`src/rtl/uptx_pkg.sv`:
```
// uptx_pkg: shared definitions for the USB-PD style transmit framer.
// Holds the FSM state encoding, K-code symbols, 4b5b table, CRC32
// constants, ordered-set lookup and per-state terminal bit counts.
package uptx_pkg;

  typedef enum logic [2:0] {
    ST_IDLE = 3'd0,
    ST_PREA = 3'd1,
    ST_SOPS = 3'd2,
    ST_DATA = 3'd3,
    ST_CRC  = 3'd4,
    ST_EOP  = 3'd5,
    ST_TAIL = 3'd6
  } state_t;

  // K-codes, transmitted LSB first
  localparam logic [4:0] K_S1  = 5'b11000;
  localparam logic [4:0] K_S2  = 5'b10001;
  localparam logic [4:0] K_S3  = 5'b00110;
  localparam logic [4:0] K_R1  = 5'b00111;
  localparam logic [4:0] K_R2  = 5'b11001;
  localparam logic [4:0] K_EOP = 5'b01101;

  localparam logic [31:0] CRC_POLY = 32'h04C11DB7;
  localparam logic [31:0] CRC_INIT = 32'hFFFFFFFF;

  function automatic logic [4:0] enc4b5b(input logic [3:0] nib);
    case (nib)
      4'h0: enc4b5b = 5'b11110;
      4'h1: enc4b5b = 5'b01001;
      4'h2: enc4b5b = 5'b10100;
      4'h3: enc4b5b = 5'b10101;
      4'h4: enc4b5b = 5'b01010;
      4'h5: enc4b5b = 5'b01011;
      4'h6: enc4b5b = 5'b01110;
      4'h7: enc4b5b = 5'b01111;
      4'h8: enc4b5b = 5'b10010;
      4'h9: enc4b5b = 5'b10011;
      4'hA: enc4b5b = 5'b10110;
      4'hB: enc4b5b = 5'b10111;
      4'hC: enc4b5b = 5'b11010;
      4'hD: enc4b5b = 5'b11011;
      4'hE: enc4b5b = 5'b11100;
      default: enc4b5b = 5'b11101;
    endcase
  endfunction

  // Four K-codes packed so the first one sent sits in bits [4:0]
  function automatic logic [19:0] ords_set(input logic [2:0] ords);
    case (ords)
      3'd1: ords_set = {K_S2, K_S1, K_S1, K_S1};
      3'd2: ords_set = {K_S3, K_S3, K_S1, K_S1};
      3'd3: ords_set = {K_S3, K_S1, K_S3, K_S1};
      3'd4: ords_set = {K_S3, K_R2, K_R2, K_S1};
      3'd5: ords_set = {K_S2, K_S3, K_R2, K_S1};
      3'd6: ords_set = {K_R2, K_R1, K_R1, K_R1};
      3'd7: ords_set = {K_S3, K_R1, K_S1, K_R1};
      default: ords_set = '0;
    endcase
  endfunction

  // Index of the last bit of each segment
  function automatic logic [6:0] last_cnt(input state_t st);
    case (st)
      ST_PREA: last_cnt = 7'd63;
      ST_SOPS: last_cnt = 7'd19;
      ST_DATA: last_cnt = 7'd9;
      ST_CRC:  last_cnt = 7'd39;
      ST_EOP:  last_cnt = 7'd4;
      default: last_cnt = 7'd0;
    endcase
  endfunction

endpackage

```
`src/rtl/uptx_crc32.sv`:
```
// uptx_crc32: bit-serial CRC32 (poly 0x04C11DB7), data fed LSB first.
// Ports: clk/arst; init_i reloads 0xFFFFFFFF; bit_vld_i/bit_i shift one
// payload bit; crc_o is the raw register (caller reflects/inverts it).
module uptx_crc32 import uptx_pkg::*; (
  input  logic        clk,
  input  logic        arst,
  input  logic        init_i,
  input  logic        bit_vld_i,
  input  logic        bit_i,
  output logic [31:0] crc_o
);

  logic [31:0] crc_q, crc_d;
  logic        fb;

  always_comb begin
    crc_d = crc_q;
    fb    = crc_q[31] ^ bit_i;
    if (init_i) begin
      crc_d = CRC_INIT;
    end else if (bit_vld_i) begin
      crc_d = {crc_q[30:0], 1'b0} ^ (fb ? CRC_POLY : 32'h0);
    end
  end

  always_ff @(posedge clk or posedge arst) begin
    if (arst) crc_q <= CRC_INIT;
    else      crc_q <= crc_d;
  end

  assign crc_o = crc_q;

endmodule

```
`src/rtl/uptx_framer.sv`:
```
// uptx_framer: serialises preamble, ordered set, 4b5b payload, CRC32, EOP.
// Inputs: clk, arst, ptx_hui half-UI tick, prl_txreq/prl_txauto request,
// prl_rdat/prl_last payload. Outputs: ptx_fifopop, ptx_txact, ptx_ack,
// ptx_line, ptx_oe. Define UPTX_BMC_EN for BMC line coding (else NRZ).
module uptx_framer import uptx_pkg::*; (
  input  logic       clk,
  input  logic       arst,
  input  logic       ptx_hui,
  input  logic       prl_txreq,
  input  logic [6:0] prl_txauto,
  input  logic [7:0] prl_rdat,
  input  logic       prl_last,
  output logic       ptx_fifopop,
  output logic       ptx_txact,
  output logic       ptx_ack,
  output logic       ptx_line,
  output logic       ptx_oe
);

  state_t      state_q, state_d, tgt, seg_next;
  logic [6:0]  cnt_q, cnt_d;
  logic [4:0]  ctl_q, ctl_d;
  logic [7:0]  byte_q, byte_d;
  logic [39:0] shf_q, shf_d, crc_sym;
  logic [31:0] crc_val, crc_tx;
  logic        run_q, run_d, txact_q, txact_d, ack_q, ack_d, last_q, last_d;
  logic        ph_q, bnd, mid, enter, pop, crc_init, crc_vld, cur_bit;
  logic        rsvd_unused;

  assign rsvd_unused = prl_txauto[6];

  // ph_q=0 means the next tick is a bit boundary, so the first tick
  // after reset starts a bit
  assign bnd = ptx_hui & ~ph_q;
  assign mid = ptx_hui &  ph_q;

  // Transmitted CRC: bit-reversed one's complement, 4b5b per nibble
  always_comb begin
    crc_tx  = '0;
    crc_sym = '0;
    for (int i = 0; i < 32; i++) crc_tx[i] = ~crc_val[31-i];
    for (int i = 0; i < 8; i++) crc_sym[i*5 +: 5] = enc4b5b(crc_tx[i*4 +: 4]);
  end

  // Segment that follows the current one once its last bit is done
  always_comb begin
    seg_next = ST_IDLE;
    case (state_q)
      ST_PREA: seg_next = (ctl_q[2:0] == 3'd0) ? ST_DATA : ST_SOPS;
      ST_SOPS: seg_next = (ctl_q[2:0] >= 3'd6) ? ST_TAIL : ST_DATA;
      ST_DATA: seg_next = !last_q  ? ST_DATA :
                          ctl_q[4] ? ST_CRC  :
                          ctl_q[3] ? ST_EOP  : ST_TAIL;
      ST_CRC:  seg_next = ctl_q[3] ? ST_EOP : ST_TAIL;
      ST_EOP:  seg_next = ST_TAIL;
      default: seg_next = ST_IDLE;
    endcase
  end

  always_comb begin
    state_d  = state_q;
    cnt_d    = cnt_q;
    ctl_d    = ctl_q;
    byte_d   = byte_q;
    shf_d    = shf_q;
    run_d    = run_q;
    txact_d  = txact_q;
    ack_d    = 1'b0;
    last_d   = last_q;
    tgt      = seg_next;
    enter    = 1'b0;
    pop      = 1'b0;
    crc_init = 1'b0;
    if (state_q == ST_IDLE) begin
      if (prl_txreq) begin
        ctl_d    = prl_txauto[4:0];
        txact_d  = 1'b1;
        cnt_d    = '0;
        last_d   = 1'b0;
        crc_init = 1'b1;
        state_d  = prl_txauto[5] ? ST_PREA :
                   (prl_txauto[2:0] != 3'd0) ? ST_SOPS : ST_DATA;
      end
    end else if (bnd) begin
      // run_q=0: frame accepted but its first bit not yet started
      if (!run_q) begin
        tgt   = state_q;
        enter = 1'b1;
        run_d = 1'b1;
      end else if (cnt_q == last_cnt(state_q)) begin
        enter = 1'b1;
      end else begin
        cnt_d = cnt_q + 7'd1;
        shf_d = {1'b0, shf_q[39:1]};
      end
      if (enter) begin
        state_d = tgt;
        cnt_d   = '0;
        case (tgt)
          ST_SOPS: shf_d = {20'd0, ords_set(ctl_q[2:0])};
          ST_DATA: begin
            pop    = 1'b1;
            byte_d = prl_rdat;
            last_d = prl_last;
            shf_d  = {30'd0, enc4b5b(prl_rdat[7:4]), enc4b5b(prl_rdat[3:0])};
          end
          ST_CRC:  shf_d = crc_sym;
          ST_EOP:  shf_d = {35'd0, K_EOP};
          ST_IDLE: begin
            run_d   = 1'b0;
            txact_d = 1'b0;
            ack_d   = 1'b1;
          end
          default: ;
        endcase
      end
    end
  end

  // Raw payload bits go into the CRC as they finish on the line
  assign crc_vld = bnd & run_q & (state_q == ST_DATA) & (cnt_q < 7'd8);
  assign cur_bit = (state_q == ST_PREA) ? cnt_q[0] : shf_q[0];

  uptx_crc32 u_crc (
    .clk       (clk),
    .arst      (arst),
    .init_i    (crc_init),
    .bit_vld_i (crc_vld),
    .bit_i     (byte_q[cnt_q[2:0]]),
    .crc_o     (crc_val)
  );

  always_ff @(posedge clk or posedge arst) begin
    if (arst) begin
      state_q <= ST_IDLE;
      cnt_q   <= '0;
      ctl_q   <= '0;
      byte_q  <= '0;
      shf_q   <= '0;
      run_q   <= 1'b0;
      txact_q <= 1'b0;
      ack_q   <= 1'b0;
      last_q  <= 1'b0;
      ph_q    <= 1'b0;
    end else begin
      state_q <= state_d;
      cnt_q   <= cnt_d;
      ctl_q   <= ctl_d;
      byte_q  <= byte_d;
      shf_q   <= shf_d;
      run_q   <= run_d;
      txact_q <= txact_d;
      ack_q   <= ack_d;
      last_q  <= last_d;
      if (ptx_hui) ph_q <= ~ph_q;
    end
  end

`ifdef UPTX_BMC_EN
  logic lvl_q, lvl_d;

  always_comb begin
    lvl_d = lvl_q;
    if (state_q == ST_IDLE || !run_q) begin
      lvl_d = 1'b0;
    end else if (bnd) begin
      // TAIL keeps the final level for its first half-UI
      if (state_d == ST_IDLE)     lvl_d = 1'b0;
      else if (state_d != ST_TAIL) lvl_d = ~lvl_q;
    end else if (mid) begin
      lvl_d = (state_q == ST_TAIL) ? 1'b0 : (lvl_q ^ cur_bit);
    end
  end

  always_ff @(posedge clk or posedge arst) begin
    if (arst) lvl_q <= 1'b0;
    else      lvl_q <= lvl_d;
  end

  assign ptx_line = run_q & lvl_q;
`else
  assign ptx_line = run_q & (state_q != ST_TAIL) & cur_bit;
`endif

  assign ptx_fifopop = pop;
  assign ptx_txact   = txact_q;
  assign ptx_ack     = ack_q;
  assign ptx_oe      = run_q;

endmodule

```
`config.mk`:
```
export PLATFORM = ihp-sg13g2
export DESIGN_NAME = uptx_framer
export DESIGN_NICKNAME = d
export VERILOG_FILES = /design/src/rtl/uptx_pkg.sv /design/src/rtl/uptx_crc32.sv /design/src/rtl/uptx_framer.sv
export SDC_FILE = /design/constraint.sdc
export NUM_CORES = 1
export LEC_CHECK = 0
export BUFFER_PORTS_ARGS = -buffer_cell sg13g2_buf_4
export CORE_AREA = 18 18 164 167
export DETAILED_ROUTE_END_ITERATION = 8
export DIE_AREA = 0 0 182 185
export GPL_TIMING_DRIVEN = 0
export PLACE_DENSITY = 0.74
export SETUP_SLACK_MARGIN = 0.15
export SKIP_LAST_GASP = 1
export SYNTH_ARGS = -nofsm -noshare
export SYNTH_HDL_FRONTEND = slang
export SYNTH_SLANG_ARGS = --single-unit
```
`constraint.sdc`:
```
create_clock -name clk -period 2.7 [get_ports clk]
set_clock_uncertainty 0.05 [all_clocks]
set_input_delay 0.405 -clock clk [delete_from_list [all_inputs] [get_ports clk]]
set_output_delay 0.405 -clock clk [all_outputs]
set_load 0.01 [all_outputs]
```
==> results list, run 1 <==
* CTS clk-pin slew, worst paths: ~0.030 ns
* Antenna Cells: 0
- Final Cycle Share: 0.892
- Share of synthesized area occupied by flip-flops and latches: 0.427
- Critical path endpoint category: primary output
* Worst-path cell chain: buf_4 -> buf_8 -> buf_2 -> nor2b_2 -> a22oi_1 -> nand2b_1 -> and3_1 -> buf_2 -> nor2_2 -> nand3_1 -> buf_2 -> buf_4 -> buf_2 -> inv_1 -> buf_4
- Horizontal extent of the die: approximately 180 um
* Peak supply drop: between 6000 and 7000 uV
- Number of levels the H-tree was split into: 4
* Overall power after layout: between 0.007 and 0.008 W
- Of the cells placed in the final design, the portion with a size suffix greater than 1 is 0.126.
- Total of endpoints with negative setup slack in the final report: 0
- Data on the critical path arrives at its endpoint at ~2 ns.
- Post-Syn Nets: 780
- The number of pins with negative max-slew slack in the final report was 0.
* Failing checks: fanout limit
* Dominant delay contributor by cell family on the critical path: buffers and inverters
* Area leader, netlist: sg13g2_dfrbpq_1
- In this run the number of cells on the critical path is 15.
* Buffers added on ports: 21
- The total overflow left after global routing is 0.
- For this run, the leading register cell type out of synthesis is sg13g2_dfrbpq_1.
- Once detail routing completed, the nets flagged for antenna violations numbered 0.
- Result of the run: finished with violations
* Cell with the biggest individual delay on the critical path: sg13g2_dfrbpq_1
- Count of warnings emitted by yosys: 1
- Leading cell types by total area after synthesis: sg13g2_dfrbpq_1 (43%), sg13g2_o21ai_1 (9.6%), sg13g2_a21oi_1 (5.6%)
- Biggest cell delay along the critical path: between 0.15 and 0.2 ns
* Global-route wire length before repair: 39300 um
* Post-layout minimum cycle time: around 2.4 ns
- Capture instance of the worst register-to-register path: shf_q[23]
- The number of antenna violations at the first check in global routing was 0.
- Worst-path fanout max: 8
- The cell that appears most often on the critical path is sg13g2_buf_2.
* Average wire per standard cell: ~29 um
- Hold crit path type: in -> reg
* Mean instance size in the synthesized netlist: 15.1 um2
- Final WL: roughly 25000 um
* Total number of tap cells: 0
- Count of hold buffers inserted by post-cts repair: 0
* Post-synthesis sequential element count: 100
- Clock Path Buffers: 2
* Inst Count DP: ~840
* Detail-routed via count per cell: between 6 and 7
- Measured against its own limit, the worst slew margin works out to 0.846.
- The number of max-fanout violations in the final report is 1.
* Number of buffers and inverters on the critical path: 9
- Type of element launching the critical path: flip-flop
* Area fraction of the dominant cell type after synthesis: 0.427
- DRC violation total after the first TritonRoute iteration: between 600 and 700
- Largest net degree at the start of global routing: 17
- After technology mapping, the gate count stands at 760.
* Number of global-route vias before repair: a little under 6000
- Kind of critical path: reg -> out
- CTS Root Cell: sg13g2_buf_8
- The most common cell in the synthesized netlist is sg13g2_o21ai_1.
- Effective utilization at floorplan: 0.535
- Fin nets: slightly below 900
- After floorplanning, the core was sized to cover around 21000 um2.
- For the worst-skew pair, the clock arrives at the later sink with an insertion delay of 0.31 ns.
- Area growth, synth to finish: 14.1%
* Fin cells: 876
* DRC violations left: 0
* Top-level port count: 25
- In this run the vertical extent of the chip is around 190 um.
- TritonCTS buffer count: 17
- In this run the register-to-register setup slack is 0.38 ns.
- Reg2reg path depth: 16
- For this run, the total global-route usage over all layers was measured as 0.103.
* Power density over the cells: 565 nW/um2
- Placement row count: 39
- Leading post-synthesis cells by instance count: sg13g2_o21ai_1 (122), sg13g2_dfrbpq_1 (100), sg13g2_a21oi_1 (71), sg13g2_nand3_1 (67), sg13g2_nand2_1 (57)
- Setup repair after global routing left no endpoint under its margin.
- Final number of hold-violating endpoints: 0
- Summing every instance area after synthesis gives ~11000 um2.
* Number of detailed-routing iterations run before antenna repair: 4
- Number of clock sinks seen by CTS: 100
* Half-perimeter wire length after placement: slightly below 20000 um
* Maxcap violations: 0
- Measured slew at the worst slew-check pin: a little under 0.4 ns
- At the worst endpoint, the required time is roughly 2.3 ns.
* Routed via count: ~6000
* Hold path start: ptx_hui
- Origin of the critical flop-to-flop path: state_q[1]
- Derived from the worst setup path, the maximum achievable clock frequency is 0.415 GHz.
- Die Outline Area: between 30000 and 40000 um2
* Number of cells on the worst hold path: 2
- Worst Hold Endpoint: ph_q
- LEAKAGE: ~610 nW
- Post-synth cell types: 37
- Routability-driven placement finished with a final weighted congestion of around 0.48.
* Clock tree from TritonCTS: done
==> metal layers <==
layer / wire length (um) / share of wire / global-route usage / up-vias
Metal5: 49 / 0.0019 / 0 / -
Metal4: 2100 / 0.083 / 0.00739 / 8
Metal3: 10900 / 0.43 / 0.154 / 302
Metal2: 12300 / 0.49 / 0.264 / 2860
Metal1: - / - / - / 2958
==> through the flow <==
stage	hold slack (ns)	setup TNS (ns)	worst slack [ns]	instance area, um2	utilization
after floorplan	0.206	0	0.315	11500	-
after global placement	0.220	-37.35	-0.410	11800	0.549
after detailed placement	0.224	0	0.349	12200	0.570
after CTS	0.172	0	0.164	13000	0.609
final	0.192	0	0.292	13100	0.611
after global routing	0.151	0	0.166	13100	0.611
==> worst max-delay path by stage <==
stage / start / to / slack, ns
4_1_cts: state_q[0] / ptx_fifopop / 0.16
3_5_place_dp: state_q[1] / shf_q[25] / 0.35
5_1_grt: state_q[2] / ptx_fifopop / 0.17
3_3_place_gp: arst / shf_q[23] / -0.41
2_1_floorplan: arst / byte_q[0] / 0.32
6_report: state_q[1] / ptx_fifopop / 0.29
==> logic make-up (layout without fill, tap and decap cells) <==
family / Yosys count / count (layout) / share of synthesized area
xor gates and xnor gates: 20 / 20 / 0.0253
and+or+nand+nor: 252 / 252 / 0.200
DFF: 100 / 100 / 0.427
buffers and inverters: 124 / 240 / 0.103
AOI/OAI and AO/OA: 244 / 244 / 0.210
muxes: 20 / 20 / 0.0351
==> cells in the final DEF, fill, tap and decap left out, types with 18 or more instances in the layout <==
cell,count
sg13g2_a21o_1,26
sg13g2_a21oi_1,71
sg13g2_buf_1,99
sg13g2_buf_16,18
sg13g2_buf_2,18
sg13g2_buf_4,35
sg13g2_dfrbpq_1,100
sg13g2_inv_1,58
sg13g2_mux2_1,18
sg13g2_nand2_1,56
sg13g2_nand3_1,67
sg13g2_nor2_1,28
sg13g2_o21ai_1,122
==> state kept, by name, indices dropped and copies added, names as in the netlist <==
register	count
shf_q	40
u_crc.crc_o	32
byte_q	8
cnt_q	7
ctl_q	5
state_q	3
last_q	1
ph_q	1
ptx_ack	1
ptx_oe	1
ptx_txact	1
==> power by group <==
group	total (W)	switching [W]	internal, W
Clock	0.00137	0.000466	0.000901
Sequential	0.00288	0.000207	0.00267
Combinational	0.00316	0.00189	0.00126
Total	0.00740	0.00257	0.00484
==> cell type report <==
| cell class | instances | area (um2) |
|---|---|---|
| buffer | 77 | 922 |
| sequential | 100 | 4900 |
| inverter | 47 | 261 |
| clock buffer | 17 | 749 |
| timing repair buffer | 87 | 795 |
| multi-input combinational | 536 | 5410 |
| clock inverter | 12 | 65.3 |
| fill | 1110 | 8340 |
==> what timing repair did <==
item | in CTS | in global routing
endpoints found under the setup margin | 1 | 2
pin swaps | 0 | 3
setup buffers | 0 | 4
gates resized for setup | 1 | 7
No activity file was read; power rests on OpenSTA's default activity.
==> inputs of run 2 (changes only) <==
--- a/config.mk
+++ b/config.mk
@@ -6,13 +6,14 @@
 export NUM_CORES = 1
 export LEC_CHECK = 0
 export BUFFER_PORTS_ARGS = -buffer_cell sg13g2_buf_4
-export CORE_AREA = 18 18 164 167
+export CORE_AREA = 18 18 156 159
 export DETAILED_ROUTE_END_ITERATION = 8
-export DIE_AREA = 0 0 182 185
+export DIE_AREA = 0 0 174 177
 export GPL_TIMING_DRIVEN = 0
-export PLACE_DENSITY = 0.74
+export PLACE_DENSITY = 0.82
 export SETUP_SLACK_MARGIN = 0.15
 export SKIP_LAST_GASP = 1
 export SYNTH_ARGS = -nofsm -noshare
 export SYNTH_HDL_FRONTEND = slang
 export SYNTH_SLANG_ARGS = --single-unit
+export TNS_END_PERCENT = 5
==> run 2 against run 1 <==
Compared with the run above: the flow still finishes with violations (fanout limit); hold slack gained 0.0084 ns; clock-buffer cell count is the same; combinational power grew 2%; maximum frequency grew 0.98%; non-clock buffer count shrank 1; register-to-register slack lost 0.03 ns; sequential share of layout area is essentially flat; wire length grew 2.8%; final cell count shrank 0.11%; flip-flop and latch count is the same; largest power group unchanged.
==> results list, run 2 (synthesized netlist as in run 1, its figures left out) <==
* Result of the run: finished with violations
- Failing checks: fanout limit
* Peak supply drop: 14100 uV (+100%)
- The mean number of vias per cell came to 7.26 (+3.8%).
* Final Max Tran Viols: 0 (unchanged)
- The flop-to-flop setup slack came to 0.35 ns (-0.03 ns).
- The final-layout fill cell count was 875 (-21%).
- The number of tap cells inserted is 0 (unchanged).
- The startpoint identified for the worst hold timing path is ptx_hui.
- TritonCTS built the clock tree.
- The shortest clock period the worst path allows after layout was 2.38 ns (-0.0233 ns).
* Unrepaired setup endpoints after global routing: no
- Total of endpoints with negative setup slack in the final report: 0 (unchanged)
- DRC violations left: 0 (unchanged)
* Buffers added on ports: 21 (unchanged)
- The via count of the routed design is 6352 (+3.7%).
- Die Outline Area: 30800 um2 (-8.5%)
- The TritonCTS buffer count is 17 (unchanged).
* Max-fanout violation count: 1 (unchanged)
- The tightest hold margin is 0.200 ns (+0.00840 ns).
* Core Region: 19300 um2 (-10%)
- Fin nets: 885 (-0.11%)
- Fraction of the core area covered by cells at the end of the flow: 0.680 (+0.0693)
- The starting density of the core was 0.596 (+0.0604).
- The number of top-level pins was 25 (unchanged).
- The clock tree buffer depth is 2 (unchanged).
- Final number of hold-violating endpoints: 0 (unchanged)
- Origin of the critical flop-to-flop path: state_q[0]
- The area growth from synthesis to layout is 14.2% (about the same).
- The width of the die is 174 um (-4.4%).
* Final Cycle Share: 0.883 (-0.00865)
* Reg2reg path depth: 16 (unchanged)
- The clock transition at the registers of the reported paths was 0.03 ns (about the same).
* Most frequent cells in the layout: sg13g2_o21ai_1 (122), sg13g2_buf_1 (100), sg13g2_dfrbpq_1 (100)
- The data arrival time of the critical path came to 1.93 ns (-0.02 ns).
- The largest fanout on the critical path is 8 (unchanged).
- The detailed-placement wirelength estimate was 19700 um (-0.40%).
- Headroom to the max-slew limit: 0.838 (-0.00746)
- The power density over the cells was 570 nW/um2 (+0.93%).
- The slew of the pin with the lowest slew margin is 0.405 ns (+0.0187 ns).
* Largest register by flop count: shf_q
* Fraction of final layout cells sized beyond drive strength 1: 0.125 (-0.000999)
* Initial antenna violation count: 0 (unchanged)
* Placement row count: 37 (-5.1%)
- The number of flip-flops in the largest register came to 40 (unchanged).
* Height of the die: 177 um (-4.3%)
- Number of cells on the worst hold path: 2 (unchanged)
- Kind of critical path: reg -> out
- The starting DRC count in detailed routing is 569 (-13%).
* Maxcap violations: 0 (unchanged)
* Number of clock sinks seen by CTS: 100 (unchanged)
* Critical path endpoint category: primary output
- Number of global-route vias before repair: 6096 (+2.2%)
* Number of levels the H-tree was split into: 4 (unchanged)
- The post-route antenna net violation count is 0 (unchanged).
* CTS Root Cell: sg13g2_buf_8
- Worst endpoint required time: 2.25 ns (about the same)
* Largest net degree at the start of global routing: 17 (unchanged)
- The overflow left after global routing is 0 (unchanged).
- The maximum frequency from static timing analysis was 0.419 GHz (+0.98%).
- The tightest min-delay check is of the in -> reg type.
* Capture instance of the worst register-to-register path: shf_q[20]
* Final WL: 26000 um (+2.8%)
- Overall routing resource usage: 0.116 (+0.0134)
* Overall power after layout: 0.00747 W (+0.99%)
- Type of element launching the critical path: flip-flop
- Most frequent standard cell in the layout excluding fill and tap cells: sg13g2_o21ai_1
* Worst Hold Endpoint: ph_q
- Clock latency reported for the late side of the worst-skew pair: 0.31 ns (about the same)
- LEAKAGE: 485 nW (-20%)
- The detailed-route wire length per cell is 29.8 um (+2.9%).
* Placer's final routability congestion estimate: 0.503 (+4.1%)
- The first-pass GRT wire length was 41100 um (+4.6%).
- Number of detailed-routing iterations run before antenna repair: 5 (+1)
* Antenna Cells: 0 (unchanged)
[run 2: critical path, cell delays in order (launching register included)]
cell             delay [ns]
sg13g2_dfrbpq_1        0.18
sg13g2_buf_8           0.08
sg13g2_buf_8           0.07
sg13g2_buf_2           0.13
sg13g2_xor2_1          0.12
sg13g2_mux2_1          0.13
sg13g2_xnor2_1         0.11
sg13g2_nor3_2          0.13
sg13g2_a21o_1          0.15
sg13g2_nand3_1         0.07
sg13g2_buf_4           0.11
sg13g2_buf_4           0.09
sg13g2_buf_2           0.11
sg13g2_inv_1           0.04
sg13g2_buf_4           0.09
[run 2: layer usage]
metal,wire (um),share of wire,up-vias,GRT usage
Metal4,2740,0.11,4,0.0121
Metal1,-,-,2949,-
Metal2,12500,0.48,2978,0.307
Metal5,22,0.00085,-,0
Metal3,10800,0.42,421,0.165
[run 2: worst max-delay path by stage]
stage,from,end,cells past startpoint
2_1_floorplan,arst,byte_q[0],1
3_3_place_gp,arst,ctl_q[4],2
3_5_place_dp,state_q[0],shf_q[27],15
4_1_cts,state_q[0],ptx_fifopop,14
5_1_grt,state_q[1],ptx_fifopop,15
6_report,state_q[0],ptx_fifopop,14
[run 2: what timing repair did]
action,4_1_cts,5_1_grt
setup buffers,0,3
hold buffers,0,0
setup endpoints to repair,1,5
resized for setup,1,8
pin swaps,0,3
[run 2: final cells by class]
cell class              count  area [um2]  area share
repair buffers             86         789      0.0602
multi-input cells         536        5410       0.413
inverters                  47         261      0.0199
plain buffers              77         927      0.0708
clock inverters            12        65.3     0.00498
flip-flops and latches    100        4900       0.374
clock buffers              17         749      0.0572
[run 2: stage by stage]
stage / TNS (ns) / instances / setup slack (ns) / cell area, um2
after floorplan: 0 / 760 / 0.315 / 11500
after global placement: -36.36 / 781 / -0.400 / 11800
after detailed placement: 0 / 843 / 0.393 / 12200
after CTS: 0 / 872 / 0.152 / 13000
after global routing: 0 / 875 / 0.158 / 13100
final: 0 / 875 / 0.316 / 13100
[run 2: power by group]
part | switching [W] | internal, W
logic | 0.00195 | 0.00128
clock network | 0.000460 | 0.000901
registers | 0.000216 | 0.00267
==> inputs of run 3 (changes only) <==
--- a/config.mk
+++ b/config.mk
@@ -5,14 +5,16 @@
 export SDC_FILE = /design/constraint.sdc
 export NUM_CORES = 1
 export LEC_CHECK = 0
+export ABC_AREA = 1
 export BUFFER_PORTS_ARGS = -buffer_cell sg13g2_buf_4
-export CORE_AREA = 18 18 156 159
+export CORE_AREA = 18 18 158 161
 export DETAILED_ROUTE_END_ITERATION = 8
-export DIE_AREA = 0 0 174 177
+export DIE_AREA = 0 0 176 179
 export GPL_TIMING_DRIVEN = 0
-export PLACE_DENSITY = 0.82
+export PLACE_DENSITY_LB_ADDON = 0.1
 export SETUP_SLACK_MARGIN = 0.15
 export SKIP_LAST_GASP = 1
+export SLEW_MARGIN = 15
 export SYNTH_ARGS = -nofsm -noshare
 export SYNTH_HDL_FRONTEND = slang
 export SYNTH_SLANG_ARGS = --single-unit
==> run 3 against run 2 <==
Compared with the run above: the flow still finishes with violations (fanout limit); first-iteration DRC count fell by 33%; synthesized cell count rose by 18%; total power up 6.6%; die area up 2.3%; final cell count is 16% higher; design area is 2.9% higher; highest routed layer unchanged.
==> results list, run 3 <==
* Post-Syn Nets: 919 (+18%)
- Post-synth cell types: 32 (-14%)
- Metal3 global-route usage: 0.164 (-0.00179)
- Die Outline Area: 31500 um2 (+2.3%)
- Count of warnings emitted by yosys: 1 (unchanged)
* Power density over the cells: 591 nW/um2 (+3.7%)
- Total gr overflow: 0 (unchanged)
* Largest register by flop count: shf_q
- The placeable core area is 19500 um2 (+1.4%).
* Metal2 Routed Length: 12600 um (+1.1%)
* Initial antenna violation count: 0 (unchanged)
* Critical path endpoint category: primary output
* Worst EP arrival: 1.93 ns (about the same)
* Average wire per standard cell: 24.8 um (-17%)
* GR Layer Usage Metal4: 0.00836 (-0.00375)
- Fraction of synthesized area in multiplexers: 0 (-0.0351)
- Unrepaired setup endpoints after global routing: no
- Type of element launching the critical path: flip-flop
- The final-layout fill cell count is 964 (+10%).
- The worst slew margin relative to its limit was 0.810 (-0.0283).
- The synthesized instance count is 899 (+18%).
* Dpl ws: 0.268 ns (-0.126 ns)
- Height of the die: 179 um (+1.1%)
* Top-level port count: 25 (unchanged)
- Antenna Cells: 0 (unchanged)
- Routed via count: 6405 (+0.83%)
* Fraction of the mapped netlist area in simple logic gates: 0.283 (+0.0833)
* Number of global-route vias before repair: 6226 (+2.1%)
- Fin cells: 1013 (+16%)
- The detailed-route wire length came to 25100 um (-3.5%).
* Area fraction of the dominant cell type after synthesis: 0.413 (-0.0135)
- The total leakage power was 464 nW (-4.3%).
* Fraction of the core area covered by cells at the end of the flow: 0.690 (+0.00988)
* Half-perimeter wire length after placement: 19500 um (-0.99%)
- Combinational family with the most area after synthesis: simple AND/OR/NAND/NOR gates
- Parity-gate share of the synthesized area counting xor and xnor cells: 0.0269 (+0.00165)
* Horizontal extent of the die: 176 um (+1.1%)
* Inst Count DP: 977 (+16%)
- The mean number of vias per cell was 6.32 (-13%).
* Result of the run: finished with violations
* Maxcap violations: 0 (unchanged)
- Combined area of all synthesized cells: 11800 um2 (+3.3%)
- Number of detailed-routing iterations run before antenna repair: 5 (unchanged)
- The clock latency on the worst-skew pair is 0.30 ns (about the same).
- The count of nets after finishing is 1023 (+16%).
* Sequential Area: 4900 um2 (about the same)
- The number of pins with negative max-slew slack in the final report is 0 (unchanged).
* Number of clock sinks seen by CTS: 100 (unchanged)
- Total of endpoints with negative setup slack in the final report: 0 (unchanged)
- The cell area after layout is 13500 um2 (+2.9%).
- Most frequent cells in the layout: sg13g2_nand2_1 (227), sg13g2_o21ai_1 (114), sg13g2_inv_1 (101)
* Overall routing resource usage: 0.111 (-0.00547)
- The share of synthesized area occupied by flip-flops and latches is 0.413 (-0.0135).
* Synthesized-area fraction occupied by ao, oa, aoi and oai cells: 0.169 (-0.0412)
- The tightest hold margin was 0.217 ns (+0.0163 ns).
- The maximum level of the CTS H-tree is 4 (unchanged).
- For this run, the leading register cell type out of synthesis is sg13g2_dfrbpq_1.
- The critical path in this run is classified as reg -> out.
- By area the synthesized netlist is led by sg13g2_dfrbpq_1 (41%), sg13g2_nand2_1 (14%), sg13g2_o21ai_1 (8.7%).
- Leading post-synthesis cells by instance count: sg13g2_nand2_1 (227), sg13g2_o21ai_1 (114), sg13g2_dfrbpq_1 (100), sg13g2_inv_1 (89), sg13g2_nor2_1 (67)
* Fmax: 0.419 GHz (about the same)
- Post-synthesis sequential element count: 100 (unchanged)
- Area leader, netlist: sg13g2_dfrbpq_1
- The TritonCTS buffer count is 17 (unchanged).
* CTS clk-pin slew, worst paths: 0.03 ns (about the same)
* Clock Path Buffers: 2 (unchanged)
* Most frequent standard cell in the layout excluding fill and tap cells: sg13g2_nand2_1
* Worst endpoint required time: 2.25 ns (about the same)
- CTS Root Cell: sg13g2_buf_8
- Placer's final routability congestion estimate: 0.464 (-7.6%)
- The post-route antenna net violation count is 0 (unchanged).
- Fraction of final layout cells sized beyond drive strength 1: 0.125 (+0.000799)
- Largest net degree at the start of global routing: 17 (unchanged)
- Hold crit path type: in -> reg
- Effective utilization at floorplan: 0.607 (+0.0109)
- The remaining design rule violation count came to 0 (unchanged).
* Measured slew at the worst slew-check pin: 0.476 ns (+0.0710 ns)
* Final Cycle Share: 0.883 (about the same)
- Area growth, synth to finish: 13.8%
- Max FFs per register: 40 (unchanged)
- Standard cell area after detailed placement: 12600 um2 (+2.9%)
* Peak supply drop: 13900 uV (-0.99%)
- The final hold violation count is 0 (unchanged).
- The number of max-fanout violations in the final report is 1 (unchanged).
- Yosys instantiated no cell more often than sg13g2_nand2_1.
- Metal2 usage in global routing: 0.287 (-0.0200)
- Mean instance size in the synthesized netlist: 13.2 um2 (-13%)
- The multi-input combinational cell area is 5680 um2 (+4.9%).
- The post-layout worst setup margin was 0.315 ns (-0.000606 ns).
- Worst-path fanout max: 8 (unchanged)
- The number of rows created at floorplan is 37 (unchanged).
- Post-layout minimum cycle time: 2.38 ns (+0.000606 ns)
- Most used routing layer: Metal2
- The starting DRC count in detailed routing was 380 (-33%).
* Global-route wire length before repair: 40200 um (-2.1%)
- The final reports fail on fanout limit.
* Metal4 WL: 1710 um (-37%)
- Length of routed Metal3 wiring: 10800 um (-0.15%)
* Total number of tap cells: 0 (unchanged)
- TritonCTS built the clock tree.
- The number of buffers inserted by port buffering came to 23 (+9.5%).
[run 3: path summary, 6_finish.rpt]
kind | start | to | slack [ns] | cells after the start
worst max-delay path | state_q[1] | ptx_fifopop | 0.32 | 16
worst min-delay path | ptx_hui | ph_q | 0.22 | 2
worst max register to register | state_q[1] | shf_q[20] | 0.43 | 19
worst min register to register | byte_q[4] | byte_q[4] | 0.24 | 2
max in group asynchronous | arst | u_crc.crc_o[16] | 1.45 | 6
min in group asynchronous | arst | u_crc.crc_o[3] | 0.58 | 4
[run 3: layout make-up]
class | instances | share of cell area
clock buffers | 17 | 0.0556
flip-flops and latches | 100 | 0.364
multi-input cells | 650 | 0.421
inverters | 95 | 0.0402
repair buffers | 85 | 0.0598
clock inverters | 12 | 0.00485
plain buffers | 54 | 0.0547
[run 3: per-layer routing]
metal / share of wire / vias up
Metal1: - / 3182
Metal2: 0.50 / 2948
Metal3: 0.43 / 271
Metal5: 0.00028 / -
Metal4: 0.068 / 4
[run 3: logic make-up after synthesis]
| group | Yosys count |
|---|---|
| AND/OR/NAND/NOR | 420 |
| AO/OA/AOI/OAI | 208 |
| XOR/XNOR | 22 |
| buffers and inverters | 149 |
| flip-flops | 100 |
[run 3: through the flow]
step	power [W]	setup TNS [ns]
floorplan	0.00543	0
global placement	0.00622	-41.36
detailed placement	0.00649	0
CTS	0.00789	0
global route	0.00842	0
finish	0.00797	0
[run 3: power by group]
group	internal, W	switching, W
Combinational	0.00146	0.00233
Clock	0.000900	0.000459
Sequential	0.00261	0.000213
[run 3: critical path, cell delays in order, from the launching register on]
cell and delay (ns):
sg13g2_dfrbpq_2 0.20, sg13g2_buf_8 0.08, sg13g2_buf_4 0.10, sg13g2_nand3_1 0.17
sg13g2_nand2_1 0.08, sg13g2_xnor2_1 0.08, sg13g2_nor3_2 0.15, sg13g2_nand2_2 0.07
sg13g2_nand2_1 0.06, sg13g2_buf_8 0.09, sg13g2_nand3_1 0.07, sg13g2_buf_4 0.10
sg13g2_buf_4 0.09, sg13g2_buf_8 0.08, sg13g2_buf_4 0.09, sg13g2_inv_1 0.04
sg13g2_buf_4 0.09
[run 3: what timing repair did]
action,in CTS,in global routing
setup endpoints to repair,1,1
setup buffers,1,6
cloned,0,0
hold buffers,0,0
pin swaps,1,4
resized for setup,3,5
